==> src/rtl/idelay_seq_pkg.sv <==
// Shared types and default constants for the IDELAYCTRL calibration / tap-adjust sequencer.
package idelay_seq_pkg;

   typedef enum logic [2:0] {
      S_RST    = 3'd0,
      S_WAIT   = 3'd1,
      S_RUN    = 3'd2,
      S_PULSE  = 3'd3,
      S_SETTLE = 3'd4
   } state_t;

   localparam int DEF_NUM_CH        = 4;
   localparam int DEF_RST_CYCLES    = 16;
   localparam int DEF_RDY_TIMEOUT   = 4096;
   localparam int DEF_SETTLE_CYCLES = 4;
   localparam int DEF_CNT_W         = 8;

   // States in which calibration is considered valid.
   function automatic logic is_active(input state_t s);
      return (s == S_RUN) || (s == S_PULSE) || (s == S_SETTLE);
   endfunction

endpackage

==> src/rtl/idelay_rr_arb.sv <==
// Round-robin arbiter: combinational one-hot grant, search pointer advanced on accepted grants.
module idelay_rr_arb
   import idelay_seq_pkg::*;
#(
   parameter int NUM_CH = DEF_NUM_CH
) (
   input  logic              clk_i,
   input  logic              rst_i,
   input  logic [NUM_CH-1:0] req_i,
   input  logic              advance_i,
   output logic [NUM_CH-1:0] gnt_o
);

   localparam int PTR_W = (NUM_CH > 1) ? $clog2(NUM_CH) : 1;
   localparam int SW    = PTR_W + 1;

   logic [PTR_W-1:0] ptr_q, ptr_d;
   logic [PTR_W-1:0] gnt_idx;
   logic [PTR_W-1:0] idx;
   logic [SW-1:0]    sum;
   logic             found;

   always_comb begin
      gnt_o   = '0;
      found   = 1'b0;
      gnt_idx = '0;
      idx     = '0;
      sum     = '0;
      for (int off = 0; off < NUM_CH; off++) begin
         sum = {1'b0, ptr_q} + SW'(off);
         if (sum >= SW'(NUM_CH)) begin
            sum = sum - SW'(NUM_CH);
         end
         idx = sum[PTR_W-1:0];
         if (!found && req_i[idx]) begin
            found      = 1'b1;
            gnt_o[idx] = 1'b1;
            gnt_idx    = idx;
         end
      end
   end

   // Next search starts one past the channel just granted.
   always_comb begin
      ptr_d = ptr_q;
      if (advance_i && found) begin
         ptr_d = (gnt_idx == PTR_W'(NUM_CH - 1)) ? '0 : gnt_idx + 1'b1;
      end
   end

   always_ff @(posedge clk_i) begin
      if (rst_i) begin
         ptr_q <= '0;
      end else begin
         ptr_q <= ptr_d;
      end
   end

endmodule

==> src/rtl/idelay_ctrl_sequencer.sv <==
// Calibrates IDELAYCTRL (reset pulse, wait for RDY, retry/relock) and then
// time-shares the IDELAY CE/INC path between requesters.
module idelay_ctrl_sequencer
   import idelay_seq_pkg::*;
#(
   parameter int NUM_CH        = DEF_NUM_CH,
   parameter int RST_CYCLES    = DEF_RST_CYCLES,
   parameter int RDY_TIMEOUT   = DEF_RDY_TIMEOUT,
   parameter int SETTLE_CYCLES = DEF_SETTLE_CYCLES,
   parameter int CNT_W         = DEF_CNT_W
) (
   input  logic              clk_i,
   input  logic              rst_i,
   input  logic              dlyctrl_rdy_i,
   output logic              dlyctrl_rst_o,
   output logic              ready_o,
   output logic [CNT_W-1:0]  relock_cnt_o,
   input  logic [NUM_CH-1:0] req_i,
   input  logic [NUM_CH-1:0] req_inc_i,
   output logic [NUM_CH-1:0] gnt_o,
   output logic [NUM_CH-1:0] dly_ce_o,
   output logic [NUM_CH-1:0] dly_inc_o,
   output logic [NUM_CH-1:0] ack_o
);

   localparam int TMR_MAX0 = (RST_CYCLES > RDY_TIMEOUT) ? RST_CYCLES : RDY_TIMEOUT;
   localparam int TMR_MAX  = (TMR_MAX0 > SETTLE_CYCLES) ? TMR_MAX0 : SETTLE_CYCLES;
   localparam int TMR_W    = $clog2(TMR_MAX + 1);

   localparam logic [TMR_W-1:0] RST_LAST    = TMR_W'(RST_CYCLES - 1);
   localparam logic [TMR_W-1:0] WAIT_LAST   = TMR_W'(RDY_TIMEOUT - 1);
   localparam logic [TMR_W-1:0] SETTLE_LAST = TMR_W'(SETTLE_CYCLES - 1);

   state_t            state_q, state_d;
   logic [TMR_W-1:0]  tmr_q, tmr_d;
   logic [CNT_W-1:0]  relock_q, relock_d;
   logic [NUM_CH-1:0] sel_q, sel_d;
   logic              rdy_meta_q, rdy_s_q;
   logic              lose;
   logic              arb_adv;
   logic [NUM_CH-1:0] arb_gnt;

   logic              dlyctrl_rst_q, ready_q;
   logic [NUM_CH-1:0] gnt_q, dly_ce_q, dly_inc_q, ack_q;

   idelay_rr_arb #(.NUM_CH(NUM_CH)) u_arb (
      .clk_i     (clk_i),
      .rst_i     (rst_i),
      .req_i     (req_i),
      .advance_i (arb_adv),
      .gnt_o     (arb_gnt)
   );

   always_comb begin
      state_d = state_q;
      tmr_d   = tmr_q;
      sel_d   = sel_q;
      lose    = 1'b0;
      arb_adv = 1'b0;
      case (state_q)
         S_RST: begin
            if (tmr_q == RST_LAST) begin
               state_d = S_WAIT;
               tmr_d   = '0;
            end else begin
               tmr_d = tmr_q + 1'b1;
            end
         end
         S_WAIT: begin
            if (rdy_s_q) begin
               state_d = S_RUN;
               tmr_d   = '0;
            end else if (tmr_q == WAIT_LAST) begin
               lose = 1'b1;
            end else begin
               tmr_d = tmr_q + 1'b1;
            end
         end
         S_RUN: begin
            // A lock loss outranks a simultaneous request.
            if (!rdy_s_q) begin
               lose = 1'b1;
            end else if (|req_i) begin
               state_d = S_PULSE;
               sel_d   = arb_gnt;
               arb_adv = 1'b1;
            end
         end
         S_PULSE: begin
            if (!rdy_s_q) begin
               lose = 1'b1;
            end else begin
               state_d = S_SETTLE;
               tmr_d   = '0;
            end
         end
         S_SETTLE: begin
            if (!rdy_s_q) begin
               lose = 1'b1;
            end else if (tmr_q == SETTLE_LAST) begin
               state_d = S_RUN;
               tmr_d   = '0;
            end else begin
               tmr_d = tmr_q + 1'b1;
            end
         end
         default: begin
            lose = 1'b1;
         end
      endcase
      if (lose) begin
         state_d = S_RST;
         tmr_d   = '0;
      end
      relock_d = (lose && !(&relock_q)) ? relock_q + 1'b1 : relock_q;
   end

   always_ff @(posedge clk_i) begin
      if (rst_i) begin
         rdy_meta_q    <= 1'b0;
         rdy_s_q       <= 1'b0;
         state_q       <= S_RST;
         tmr_q         <= '0;
         relock_q      <= '0;
         sel_q         <= '0;
         dlyctrl_rst_q <= 1'b1;
         ready_q       <= 1'b0;
         gnt_q         <= '0;
         dly_ce_q      <= '0;
         dly_inc_q     <= '0;
         ack_q         <= '0;
      end else begin
         rdy_meta_q    <= dlyctrl_rdy_i;
         rdy_s_q       <= rdy_meta_q;
         state_q       <= state_d;
         tmr_q         <= tmr_d;
         relock_q      <= relock_d;
         sel_q         <= sel_d;
         // Outputs registered from next-state so they line up with the state they describe.
         dlyctrl_rst_q <= (state_d == S_RST);
         ready_q       <= is_active(state_d);
         gnt_q         <= ((state_d == S_PULSE) || (state_d == S_SETTLE)) ? sel_d : '0;
         dly_ce_q      <= (state_d == S_PULSE) ? sel_d : '0;
         dly_inc_q     <= (state_d == S_PULSE) ? (sel_d & req_inc_i) : '0;
         ack_q         <= ((state_d == S_SETTLE) && (tmr_d == SETTLE_LAST)) ? sel_d : '0;
      end
   end

   assign dlyctrl_rst_o = dlyctrl_rst_q;
   assign ready_o       = ready_q;
   assign relock_cnt_o  = relock_q;
   assign gnt_o         = gnt_q;
   assign dly_ce_o      = dly_ce_q;
   assign dly_inc_o     = dly_inc_q;
   assign ack_o         = ack_q;

endmodule

==> config.mk <==
export PLATFORM = ihp-sg13g2
export DESIGN_NAME = idelay_ctrl_sequencer
export DESIGN_NICKNAME = d
export VERILOG_FILES = /design/src/rtl/idelay_seq_pkg.sv /design/src/rtl/idelay_rr_arb.sv /design/src/rtl/idelay_ctrl_sequencer.sv
export SDC_FILE = /design/constraint.sdc
export NUM_CORES = 1
export LEC_CHECK = 0
export BUFFER_PORTS_ARGS = -buffer_cell sg13g2_buf_2
export CORE_MARGIN = 25
export CORE_UTILIZATION = 50
export DETAILED_ROUTE_END_ITERATION = 10
export PLACE_DENSITY = 0.82
export SLEW_MARGIN = 20
export SYNTH_ARGS = -nofsm -noshare
export SYNTH_HDL_FRONTEND = slang
export SYNTH_SLANG_ARGS = --single-unit
==> constraint.sdc <==
create_clock -name clk_i -period 2.7 [get_ports clk_i]
set_clock_uncertainty 0.15 [all_clocks]
set_input_delay 0.81 -clock clk_i [delete_from_list [all_inputs] [get_ports clk_i]]
set_output_delay 0.81 -clock clk_i [all_outputs]
set_load 0.01 [all_outputs]
## Yosys cells after proc, flatten, opt, wreduce, memory -nomap -nowiden

Index checks and enable logic that the tools add are counted.

- Equality and inequality tests: 12
- Bitwise logic cells: 7
- $add $sub $neg: 10
- Multiplexer cells: 60
- Order comparisons: 12
- Reduce and logical (&&, ||, !) cells: 25

Operators by type and width:

| cell | number |
|---|---|
| $mux 13 | 7 |
| $pmux 13 s4 | 1 |
| $mux 4 | 7 |
| $eq 13x2->1 const B | 2 |
| $mux 3 | 8 |
| $mux 1 | 18 |
| $mux 2 | 9 |
| $pmux 3 s5 | 1 |
| $add 13x1->13 const B | 1 |
| $eq 13x12->1 const B | 1 |
| $eq 13x4->1 const B | 1 |
| $eq 3x2->1 const B | 4 |
| $lt 2x3->1 const B | 4 |
| $or 4x4->4 | 3 |
| $logic_and 1x1->1 | 10 |
| $ge 3x3->1 const B | 3 |
| $add 8x1->8 const B | 1 |
| $bmux 1 s2 | 4 |
| $demux 1 s2 | 4 |
| $ge 2x1->1 const B | 4 |
| $reduce_and 8->1 | 1 |
| $sub 2x1->2 const B | 4 |
| $add 2x2->3 const B | 2 |
| $eq 3x3->1 const B | 2 |
| 14 further kinds | 24 |

- Bits in registers: 50
- Input port bits: 11

## Logic depth before layout (Yosys ltp)

Gate-level depths: netlist of the first run.

- Depth in word-level cells: 18
- Depth in mapped cells: 9
- Gate-level depth less buffers: 6

## Modules after synthesis

A second synthesis of the first run with hierarchy kept.

- Cells, all modules: 338
- Area total of the unflattened synthesis: 5196.3 um^2

Modules (own cells, without submodules):

| module | area each (um^2) | cells each | instances | seq. area each (um^2) |
|---|---|---|---|---|
| idelay_ctrl_sequencer | 4769.9 | 298 | 1 | 2351.5 |
| idelay_rr_arb | 426.4 | 40 | 1 | 98.0 |

## Worst setup path before layout of the first run

OpenSTA, ideal clock, no wires.

- Kind: input to register
- Start point: input port req_i[0]
- End point: register ack_q[3] (netlist: ack_o[3])
- Slack: 920 ps
- Path buffers: 1
- Required time: 2406 ps
- Stages on the path: 6
- Arrival time: 1486 ps
- Cells stage by stage: or2_1 nor3_1 or2_1 buf_1 a21oi_1 nor4_1

- Cells in the longest elaborated chain, start to end: 15
- Elaborated cells on any way between the ends: 36
- Classes of those cells: eq/ne (1); mux (22); bitwise (4); reduce/logical (9)

Ends and longest elaborated chain:

| item | RTL line | RTL |
|---|---|---|
| start, declared | idelay_ctrl_sequencer.sv:18 | `input logic [NUM_CH-1:0] req_i,` |
| $bmux 1 s2 | idelay_rr_arb.sv:35 | `if (!found && req_i[idx]) begin` |
| $mux 1 (not written as such) | idelay_rr_arb.sv:35 |  |
| $mux 1 | idelay_rr_arb.sv:35 |  |
| $logic_not 1->1 | idelay_rr_arb.sv:35 |  |
| $logic_and 1x1->1 | idelay_rr_arb.sv:35 |  |
| $mux 1 | idelay_rr_arb.sv:35 |  |
| $logic_not 1->1 | idelay_rr_arb.sv:35 |  |
| $logic_and 1x1->1 | idelay_rr_arb.sv:35 |  |
| $mux 1 | idelay_rr_arb.sv:35 |  |
| $logic_not 1->1 | idelay_rr_arb.sv:35 |  |
| $logic_and 1x1->1 | idelay_rr_arb.sv:35 |  |
| $mux 4 | idelay_rr_arb.sv:35 |  |
| $mux 4 | idelay_ctrl_sequencer.sv:83 | `end else if (\|req_i) begin` |
| $mux 4 | idelay_ctrl_sequencer.sv:81 | `if (!rdy_s_q) begin` |
| $mux 4 | idelay_ctrl_sequencer.sv:60 | `case (state_q)` |
| end signal, assigned | idelay_ctrl_sequencer.sv:145 | `ack_q <= ((state_d == S_SETTLE) && (tmr_d == SETTLE_LAST)) ? sel_d : '0;` |
| end, declared | idelay_ctrl_sequencer.sv:44 | `logic [NUM_CH-1:0] gnt_q, dly_ce_q, dly_inc_q, ack_q;` |

Several ways; a longest one is shown, not always the timed one. The select of a mux whose other input is x is not followed.
A chain may end at the register's enable or synchronous reset.

## Worst setup path in the final report of the first run

- Start point: register rdy_s_q
- End point: register ack_q[2] (netlist: ack_o[2])

- Cells in the longest elaborated chain, start to end: 7
- Elaborated cells on any way between the ends: 21
- Classes of those cells: eq/ne (2); mux (16); bitwise (1); reduce/logical (2)

Ends and longest elaborated chain:

| item | RTL line | RTL |
|---|---|---|
| start, declared | idelay_ctrl_sequencer.sv:38 | `logic rdy_meta_q, rdy_s_q;` |
| start signal, assigned | idelay_ctrl_sequencer.sv:134 | `rdy_s_q <= rdy_meta_q;` |
| $mux 13, or another cell as far along | idelay_ctrl_sequencer.sv:98 | `if (!rdy_s_q) begin` |
| $pmux 13 s4, or another cell as far along | idelay_ctrl_sequencer.sv:60 |  |
| $mux 13 / $mux 3 (equally long branches) | idelay_ctrl_sequencer.sv:111 | `if (lose) begin` |
| $eq 13x2->1 / $eq 3x3->1 (equally long branches) | idelay_ctrl_sequencer.sv:145 |  |
| $logic_and 1x1->1 | idelay_ctrl_sequencer.sv:145 |  |
| $not 1->1 (no source line) | - |  |
| $reduce_or 2->1 (no source line) | - |  |

Several ways; a longest one is shown, not always the timed one.

==> metrics.cfg, run 1 <==
[final_layout]
fin_nets = 433
n_antenna_cell = 0
drive_gt1_share_pct = 11.27
syn_to_final_growth_pct = 16.60

[global_routing]
grt_pass1_vias = 2491
antenna_found_initial = 0
grt_pass1_wl_mm = 14.94
gr-total-overflow = 0
grt_max_degree = 9
grt_util_all_layers_pct = 5.781

[setup_path]
path_class = reg -> reg
cp.arrival_ns = 1.91
worstSetupEndpointType = flop
crit_path_start_kind = flop
slowest_stage = nand4_1
cp_common_cell = buf_1
cp_max_fo = 8
critPathMaxStageDelay_ns = 0.28
crit_path_cell_trace = buf_1 > a21o_1 > or2_1 > buf_1 > nor2_1 > a221oi_1 > nand4_1 > nor4_1
worstPathRequired_ns = 2.63
r2r_cells = 8

[yosys]
synth.cell_area_um2 = 5028
yosysSeqAreaShare_pct = 48.72
synth_top_cell_area_share_pct = 48.72
synth.most_common_cell = dfrbpq_1
synth.top_cells.by_count = 50 x dfrbpq_1, 40 x a21oi_1, 37 x nor2_1
synthCells = 324
synth_seq_cells = 50
synth_flop_cell = dfrbpq_1
synth_area_per_cell_um2 = 15.52
yosysTopAreaCell = dfrbpq_1
synth.area.top_cells = dfrbpq_1 49%, a21oi_1 7.2%, nor2_1 5.3%
ys_types = 30
yosys_warnings = 1

[floorplanning]
rows = 26
fp.coreArea_um2 = 9765
die_h_um = 150.3
die_area_um2 = 22580
start_util_pct = 51.49
nWellTaps = 0
die_w_um = 150.3
ios = 37

[timing]
hold_viol_final = 0
setup_viol = 0
hold_ws_ns = 0.1147
min_period_ns = 1.985
fin_ws_ns = 0.7148
post-route-period-util_pct = 73.52
max_freq_mhz = 503.7
finalSetupTns_ns = 0
rsz0062_at_grt = false
worst_pin_slew_ns = 0.3199
fanout_violations = 0
slew_violations = 0
maxSlewHeadroom_pct = 87.24

[routing]
drt_iter0_drc = 180
dr.pass1.iters = 4
ant_nets = 0
wirelength_mm = 9.258
wl_per_cell_um = 21.73
vias = 2523
drc_errors = 0
viasPerCell = 5.923

[pwr]
seq_power_share_pct = 73.5
clockPowerShare_pct = 21.3
max-vdd-ir-drop_mv = 2.133
combPwrFrac_pct = 5.2
power.switching_mw = 0.2152
power_leakage_nw = 264.6
powerDensity_nw_per_um2 = 234.7
power.internal_mw = 1.161
sw_frac_of_total_pct = 15.64

[clocking]
cts_buffer_depth = 2
clk_latency_ns = 0.23
cts_tree = done
hold_buffers = 0
cts_root_buffer = buf_4
postCtsSetupRepairBufs = 0
cts.clk_slew.worst_paths_ns = 0.05
cts.repair.resized = 0
cts_made_buffers = 9
cts_sinks = 50
h-tree-depth = 3

[min_path]
hold_depth = 1
hp-class = reg -> reg

[placement]
pre_cts_slack_ns = 0.6902
gp_congestion = 0.5290
portBuffers = 36
dp_hpwl_mm = 7.413

[flow_run]
maxCapViolations = 0

[status]
status = complete, no violations

-- area by class of cell --
| type | instances | area, µm² |
|---|---|---|
| sequential | 50 | 2449 |
| clock inverter | 6 | 32.66 |
| clock buffer | 9 | 130.6 |
| multi-input combinational | 243 | 2357 |
| timing repair buffer | 52 | 442.7 |
| fill | 539 | 3903 |
| inverter | 16 | 87.09 |
| tie | 50 | 362.9 |
-- critical path, delay by kind of cell, from the launching register on --
kind            cells  cell delay [ns]
compound gates      2             0.43
simple gates        4             0.69
flops               1             0.22
buf+inv             2             0.35
-- per-layer routing --
layer / global-route usage [%] / vias to the layer above / wire (µm)
Metal2: 14.57 / 1127 / 4723
Metal1: - / 1320 / -
Metal4: 0 / 0 / 354
Metal5: 0 / - / 0
Metal3: 9.159 / 76 / 4180
-- cell usage in the layout (no fill, tap or decap), drive strengths merged, types with 11 or more instances in the layout --
cell	synthesis	routed
buf	14	61
dfrbpq	50	50
tiehi	1	50
a21oi	40	40
nor2	37	37
inv	16	22
nor3	21	21
nand2	16	16
and2	15	15
nand3	14	14
or2	13	13
nor2b	13	13
a21o	11	11
-- power by group through the flow --
stage	clock [mW]	sequential, mW	combinational, mW
final	0.293	1.01	0.0714
after global routing	0.337	1.01	0.0796
after CTS	0.303	1.01	0.0691
after detailed placement	0	1.03	0.0688
after global placement	0	1.02	0.0689
after floorplan	0	1.02	0.0505
-- stage by stage --
step	utilization, %	std cells	cell area [µm²]	total power, mW
2_1_floorplan	-	373	5383	1.075
6_report	60.03	426	5862	1.376
3_5_place_dp	58.36	411	5699	1.094
4_1_cts	60.03	426	5862	1.383
3_3_place_gp	58.36	411	5699	1.094
5_1_grt	60.03	426	5862	1.426
-- flip-flops by register name (all words and copies together), names as in the netlist, 3 cells and up --
signal and flops:
ack_o 4, dly_ce_o 4, dly_inc_o 4, gnt_o 4
relock_cnt_o 8, sel_q 4, state_q 3, tmr_q 13
-- cells by family (layout without fill, tap and decap cells) --
| group | count (synthesis) | in the layout | synth area share (%) |
|---|---|---|---|
| flip-flops | 50 | 50 | 48.72 |
| other | 1 | 50 | 0.1444 |
| buffers and inverters | 30 | 83 | 4.258 |
| XOR/XNOR | 6 | 6 | 1.732 |
| AO/OA/AOI/OAI | 67 | 67 | 13.64 |
| AND/OR/NAND/NOR | 168 | 168 | 30.78 |
| multiplexers | 2 | 2 | 0.7218 |
-- path summary, 6_finish.rpt --
check	end	slack [ns]	startpoint
min reg2reg	rdy_s_q	0.11	rdy_meta_q
max reg2reg	ack_o[2]	0.71	rdy_s_q
min	rdy_s_q	0.11	rdy_meta_q
max	ack_o[2]	0.71	rdy_s_q
No activity file was read; power rests on OpenSTA's default activity.
==> run 2: changes to the inputs <==
- clock period: 2.7 -> 1.85 ns (I/O delays scaled with it)
==> run 2 against run 1 <==
  * Count of clock-buffer cells in the layout unchanged
  * Critical path depth unchanged
  * Clock power is 45% higher
  * Register-to-register slack worse by 0.63 ns
  * Hold slack improved by 0.0042 ns
  * Worst setup slack got worse by 0.63 ns
  * Sequential share of layout area is 0.80 points lower
  * Global-route usage rose by 0.28 points
  * Non-clock buffer count up 15
  * Total power up 46%
  * Combinational power grew 55%
  * Via count rose by 3.6%
  * Critical endpoint unchanged
==> metrics.cfg, run 2 (synthesized netlist as in run 1, its figures left out) <==
[status]
status = complete, no violations

[placement]
gp_congestion = 0.5530
dp_hpwl_mm = 7.654
dpl-instance-area_um2 = 5799
dp.cells = 424
portBuffers = 36

[timing]
max_freq_mhz = 566.8
slew_violations = 0
worst_pin_slew_ns = 0.2753
hold_ws_ns = 0.1189
hold_viol_final = 0
setup_viol = 0
min_period_ns = 1.764
maxSlewHeadroom_pct = 89.02
fanout_violations = 0
post-route-period-util_pct = 95.37

[setup_path]
cp.arrival_ns = 1.70
path_class = reg -> reg
crit_path_start_kind = flop
cp_max_fo = 8
worstPathRequired_ns = 1.79
worstSetupEndpointType = flop

[global_routing]
antenna_found_initial = 0
grt_pass1_wl_mm = 15.47
grt_pass1_vias = 2538
gr-total-overflow = 0
grt_util_all_layers_pct = 6.062
grt_max_degree = 9

[routing]
ant_nets = 0
drt_iter0_drc = 183
vias = 2615
wl_per_cell_um = 21.78
wirelength_mm = 9.606
drc_errors = 0
viasPerCell = 5.930
dr.pass1.iters = 4

[final_layout]
n_antenna_cell = 0
n_fill_cell = 553
final_cell_mix = 50 x tiehi, 47 x dfrbpq_1, 40 x a21oi_1, 40 x buf_2, 36 x nor2_1
final_common_cell = tiehi
syn_to_final_growth_pct = 19.13
final_area_um2 = 5989
largest_reg_flops = 13
top_register = tmr_q
drive_gt1_share_pct = 12.93
fin_cells = 441
fin_nets = 448

[floorplanning]
rows = 26
start_util_pct = 51.49
die_area_um2 = 22580
nWellTaps = 0
die_h_um = 150.3
ios = 37
die_w_um = 150.3
fp.coreArea_um2 = 9765

[clocking]
cts_sinks = 50
cts_tree = done
cts_buffer_depth = 2
cts_root_buffer = buf_4
cts.clk_slew.worst_paths_ns = 0.05
hold_buffers = 0
cts_made_buffers = 9
clk_latency_ns = 0.24
h-tree-depth = 3

[min_path]
hp-class = reg -> reg

[pwr]
power.internal_mw = 1.697
clockPowerShare_pct = 21.1
sw_frac_of_total_pct = 15.52
power_leakage_nw = 252.0
seq_power_share_pct = 73.4
powerDensity_nw_per_um2 = 335.5
combPwrFrac_pct = 5.5
max-vdd-ir-drop_mv = 4.081
power.switching_mw = 0.3118

[flow_run]
maxCapViolations = 0

==> run 2: changes by cell type in the layout (fill, tap and decap cells not counted), sizes merged <==
| cell | previous run | this run |
|---|---|---|
| buf | 61 | 76 |
==> run 2: power by group through the flow <==
stage / Sequential (mW) / Clock [mW] / Combinational (mW)
2_1_floorplan: 1.50 / 0 / 0.0736
3_3_place_gp: 1.49 / 0 / 0.104
3_5_place_dp: 1.50 / 0 / 0.106
4_1_cts: 1.47 / 0.441 / 0.107
5_1_grt: 1.47 / 0.483 / 0.124
6_report: 1.47 / 0.424 / 0.111
==> run 2: layout make-up <==
type	instances	area, µm²	share of cell area [%]
clock buffer	9	130.6	2.181
timing repair buffer	67	558.8	9.331
clock inverter	6	32.66	0.5453
tie	50	362.9	6.059
multi-input combinational	243	2362	39.44
sequential	50	2455	40.99
inverter	16	87.09	1.454
==> run 2: worst paths after layout <==
kind                            startpoint        to  slack, ns  depth (start not counted)
worst max-delay path              tmr_q[0]  ack_o[2]       0.09                          8
worst min-delay path            rdy_meta_q   rdy_s_q       0.12                          1
worst max register to register    tmr_q[0]  ack_o[2]       0.09                          8
worst min register to register  rdy_meta_q   rdy_s_q       0.12                          1
==> run 2: through the flow <==
stage	total power [mW]	TNS, ns	utilization [%]	worst slack, ns
2_1_floorplan	1.569	0	-	0.1733
3_3_place_gp	1.599	0	59.38	0.06854
3_5_place_dp	1.601	0	59.38	0.07806
4_1_cts	2.021	0	61.06	0.08184
5_1_grt	2.080	-0.1078	61.33	-0.04698
6_report	2.009	0	61.33	0.08575
==> run 2: metal layers <==
metal / routed length (µm) / track usage (%) / up-vias
Metal1: - / - / 1355
Metal2: 4923 / 15.78 / 1154
Metal3: 4144 / 9.191 / 104
Metal4: 531 / 0.04169 / 2
Metal5: 7 / 0 / -
==> run 2: timing repair <==
action | CTS | global route
setup buffers | 0 | 2
endpoints found under the setup margin | 0 | 4
gates resized for setup | 0 | 6
==> run 2: worst max-delay path, stage by stage, from the launching register on <==
cell and delay (ns):
dfrbpq_1 0.19, buf_1 0.17, and4_2 0.27, a221oi_1 0.09, a21o_1 0.15, a221oi_1 0.16, nand4_1 0.15, buf_1 0.14
nor4_1 0.15
==> run 3: changes to the inputs <==
- PLACE_DENSITY: 0.82 -> 0.72
==> run 3 against run 2 <==
  * Non-clock buffer count up 3
  * Clock power rose by 0.9%
  * Sequential power about the same
  * Total power rose by 0.23%
  * Combinational power about the same
  * Hold slack improved by 0.028 ns
  * Final cell count increased by 0.68%
==> metrics.cfg, run 3 (synthesized netlist as in run 1, its figures left out) <==
[status]
status = complete, no violations

[clocking]
cts_buffer_depth = 2
cts_tree = done
cts.clk_slew.worst_paths_ns = 0.05
cts_made_buffers = 9
clk_latency_ns = 0.23
cts_sinks = 50
cts_root_buffer = buf_4
h-tree-depth = 3

[final_layout]
final_cell_mix = 50 x tiehi, 49 x dfrbpq_1, 40 x a21oi_1
largest_reg_flops = 13
drive_gt1_share_pct = 12.84
n_antenna_cell = 0
syn_to_final_growth_pct = 20.14
final_common_cell = tiehi
n_fill_cell = 541
top_register = tmr_q
fin_nets = 451

[routing]
vias = 2544
wl_metal2_mm = 5.023
drc_errors = 0
drt_iter0_drc = 201
ant_nets = 0
wl_metal4_um = 305
wl_per_cell_um = 21.76
metal3WireLength_mm = 4.319
dr.pass1.iters = 4
viasPerCell = 5.730
wirelength_mm = 9.662

[global_routing]
grt_util_all_layers_pct = 6.171
gr-total-overflow = 0
grt_pass1_vias = 2570
grt_pass1_wl_mm = 15.78
antenna_found_initial = 0
grt_max_degree = 9

[timing]
slew_violations = 0
hold_viol_final = 0
finalSetupTns_ns = 0
maxSlewHeadroom_pct = 86.99
min_period_ns = 1.744
hold_ws_ns = 0.1471
max_freq_mhz = 573.2
fin_ws_ns = 0.1055
setup_viol = 0
fanout_violations = 0
worst_pin_slew_ns = 0.3261
rsz0062_at_grt = false
post-route-period-util_pct = 94.30

[placement]
gp_congestion = 0.5228
pre_cts_slack_ns = 0.03882
dp_hpwl_mm = 7.603
portBuffers = 36

[min_path]
hp-class = reg -> reg
hold_start = rdy_meta_q
min_to = rdy_s_q
hold_depth = 1

[floorplanning]
ios = 37
die_area_um2 = 22580
start_util_pct = 51.49
nWellTaps = 0
die_h_um = 150.3
fp.coreArea_um2 = 9765
rows = 26
die_w_um = 150.3

[setup_path]
path_class = reg -> reg
r2r_end = ack_o[1]
worstPathRequired_ns = 1.79
cp.arrival_ns = 1.69
cp_max_fo = 7
r2r_cells = 7
worstSetupEndpointType = flop
r2r_slack_ns = 0.11
crit_path_start_kind = flop
rr_startpoint = tmr_q[9]

[pwr]
max-vdd-ir-drop_mv = 2.644
power_leakage_nw = 252.7
power_mw = 2.014
powerDensity_nw_per_um2 = 333.5

[flow_run]
maxCapViolations = 0

[run 3: changes by cell type in the layout (fill, tap and decap cells not counted), sizes merged]
| cell | change |
|---|---|
| buf | +3 |
[run 3: what timing repair did]
action	4_1_cts	5_1_grt
setup buffers	0	3
hold buffers	0	0
resized for setup	0	4
setup endpoints to repair	0	5
[run 3: area by class of cell]
class | instances | area, µm² | share of cell area (%)
Sequential cell | 50 | 2451 | 40.58
Multi-Input combinational cell | 243 | 2377 | 39.35
Timing Repair Buffer | 70 | 598.8 | 9.913
Tie cell | 50 | 362.9 | 6.008
Clock buffer | 9 | 130.6 | 2.163
Inverter | 16 | 87.09 | 1.442
Clock inverter | 6 | 32.66 | 0.5407
[run 3: how the worst max path moves through the flow]
stage	from	end	slack (ns)	cells after the start
2_1_floorplan	tmr_q[0]	ack_o[0]	0.17	7
3_3_place_gp	req_i[2]	ack_o[3]	0.02	7
3_5_place_dp	req_i[2]	ack_o[3]	0.04	7
4_1_cts	tmr_q[9]	ack_o[0]	0.03	6
5_1_grt	tmr_q[9]	ack_o[3]	0.02	7
6_report	tmr_q[9]	ack_o[1]	0.11	7
[run 3: power by group]
group / total (mW) / internal (mW) / switching (mW)
Combinational: 0.110 / 0.0413 / 0.0691
Sequential: 1.48 / 1.47 / 0.00773
Clock: 0.428 / 0.189 / 0.238
[run 3: layer usage]
metal | vias up | global-route usage, % | part of all wire [%]
Metal1 | 1360 | - | -
Metal2 | 1124 | 15.76 | 52
Metal3 | 58 | 9.604 | 45
Metal4 | 2 | 0.02085 | 3.2
Metal5 | - | 0 | 0.14
[run 3: per-stage QoR]
step                std cells  util, %  cell area [µm²]
floorplan                 373        -             5383
global placement          426    59.64             5824
detailed placement        426    59.64             5824
CTS                       441    61.32             5988
global route              444    61.85             6040
finish                    444    61.85             6040
[run 3: critical path, stage by stage, from the launching register on]
cell and delay (ns):
dfrbpq_2 0.22, or4_1 0.25, or4_1 0.24, or3_1 0.17, a221oi_1 0.19, nand4_1 0.15, buf_2 0.12, nor4_1 0.13
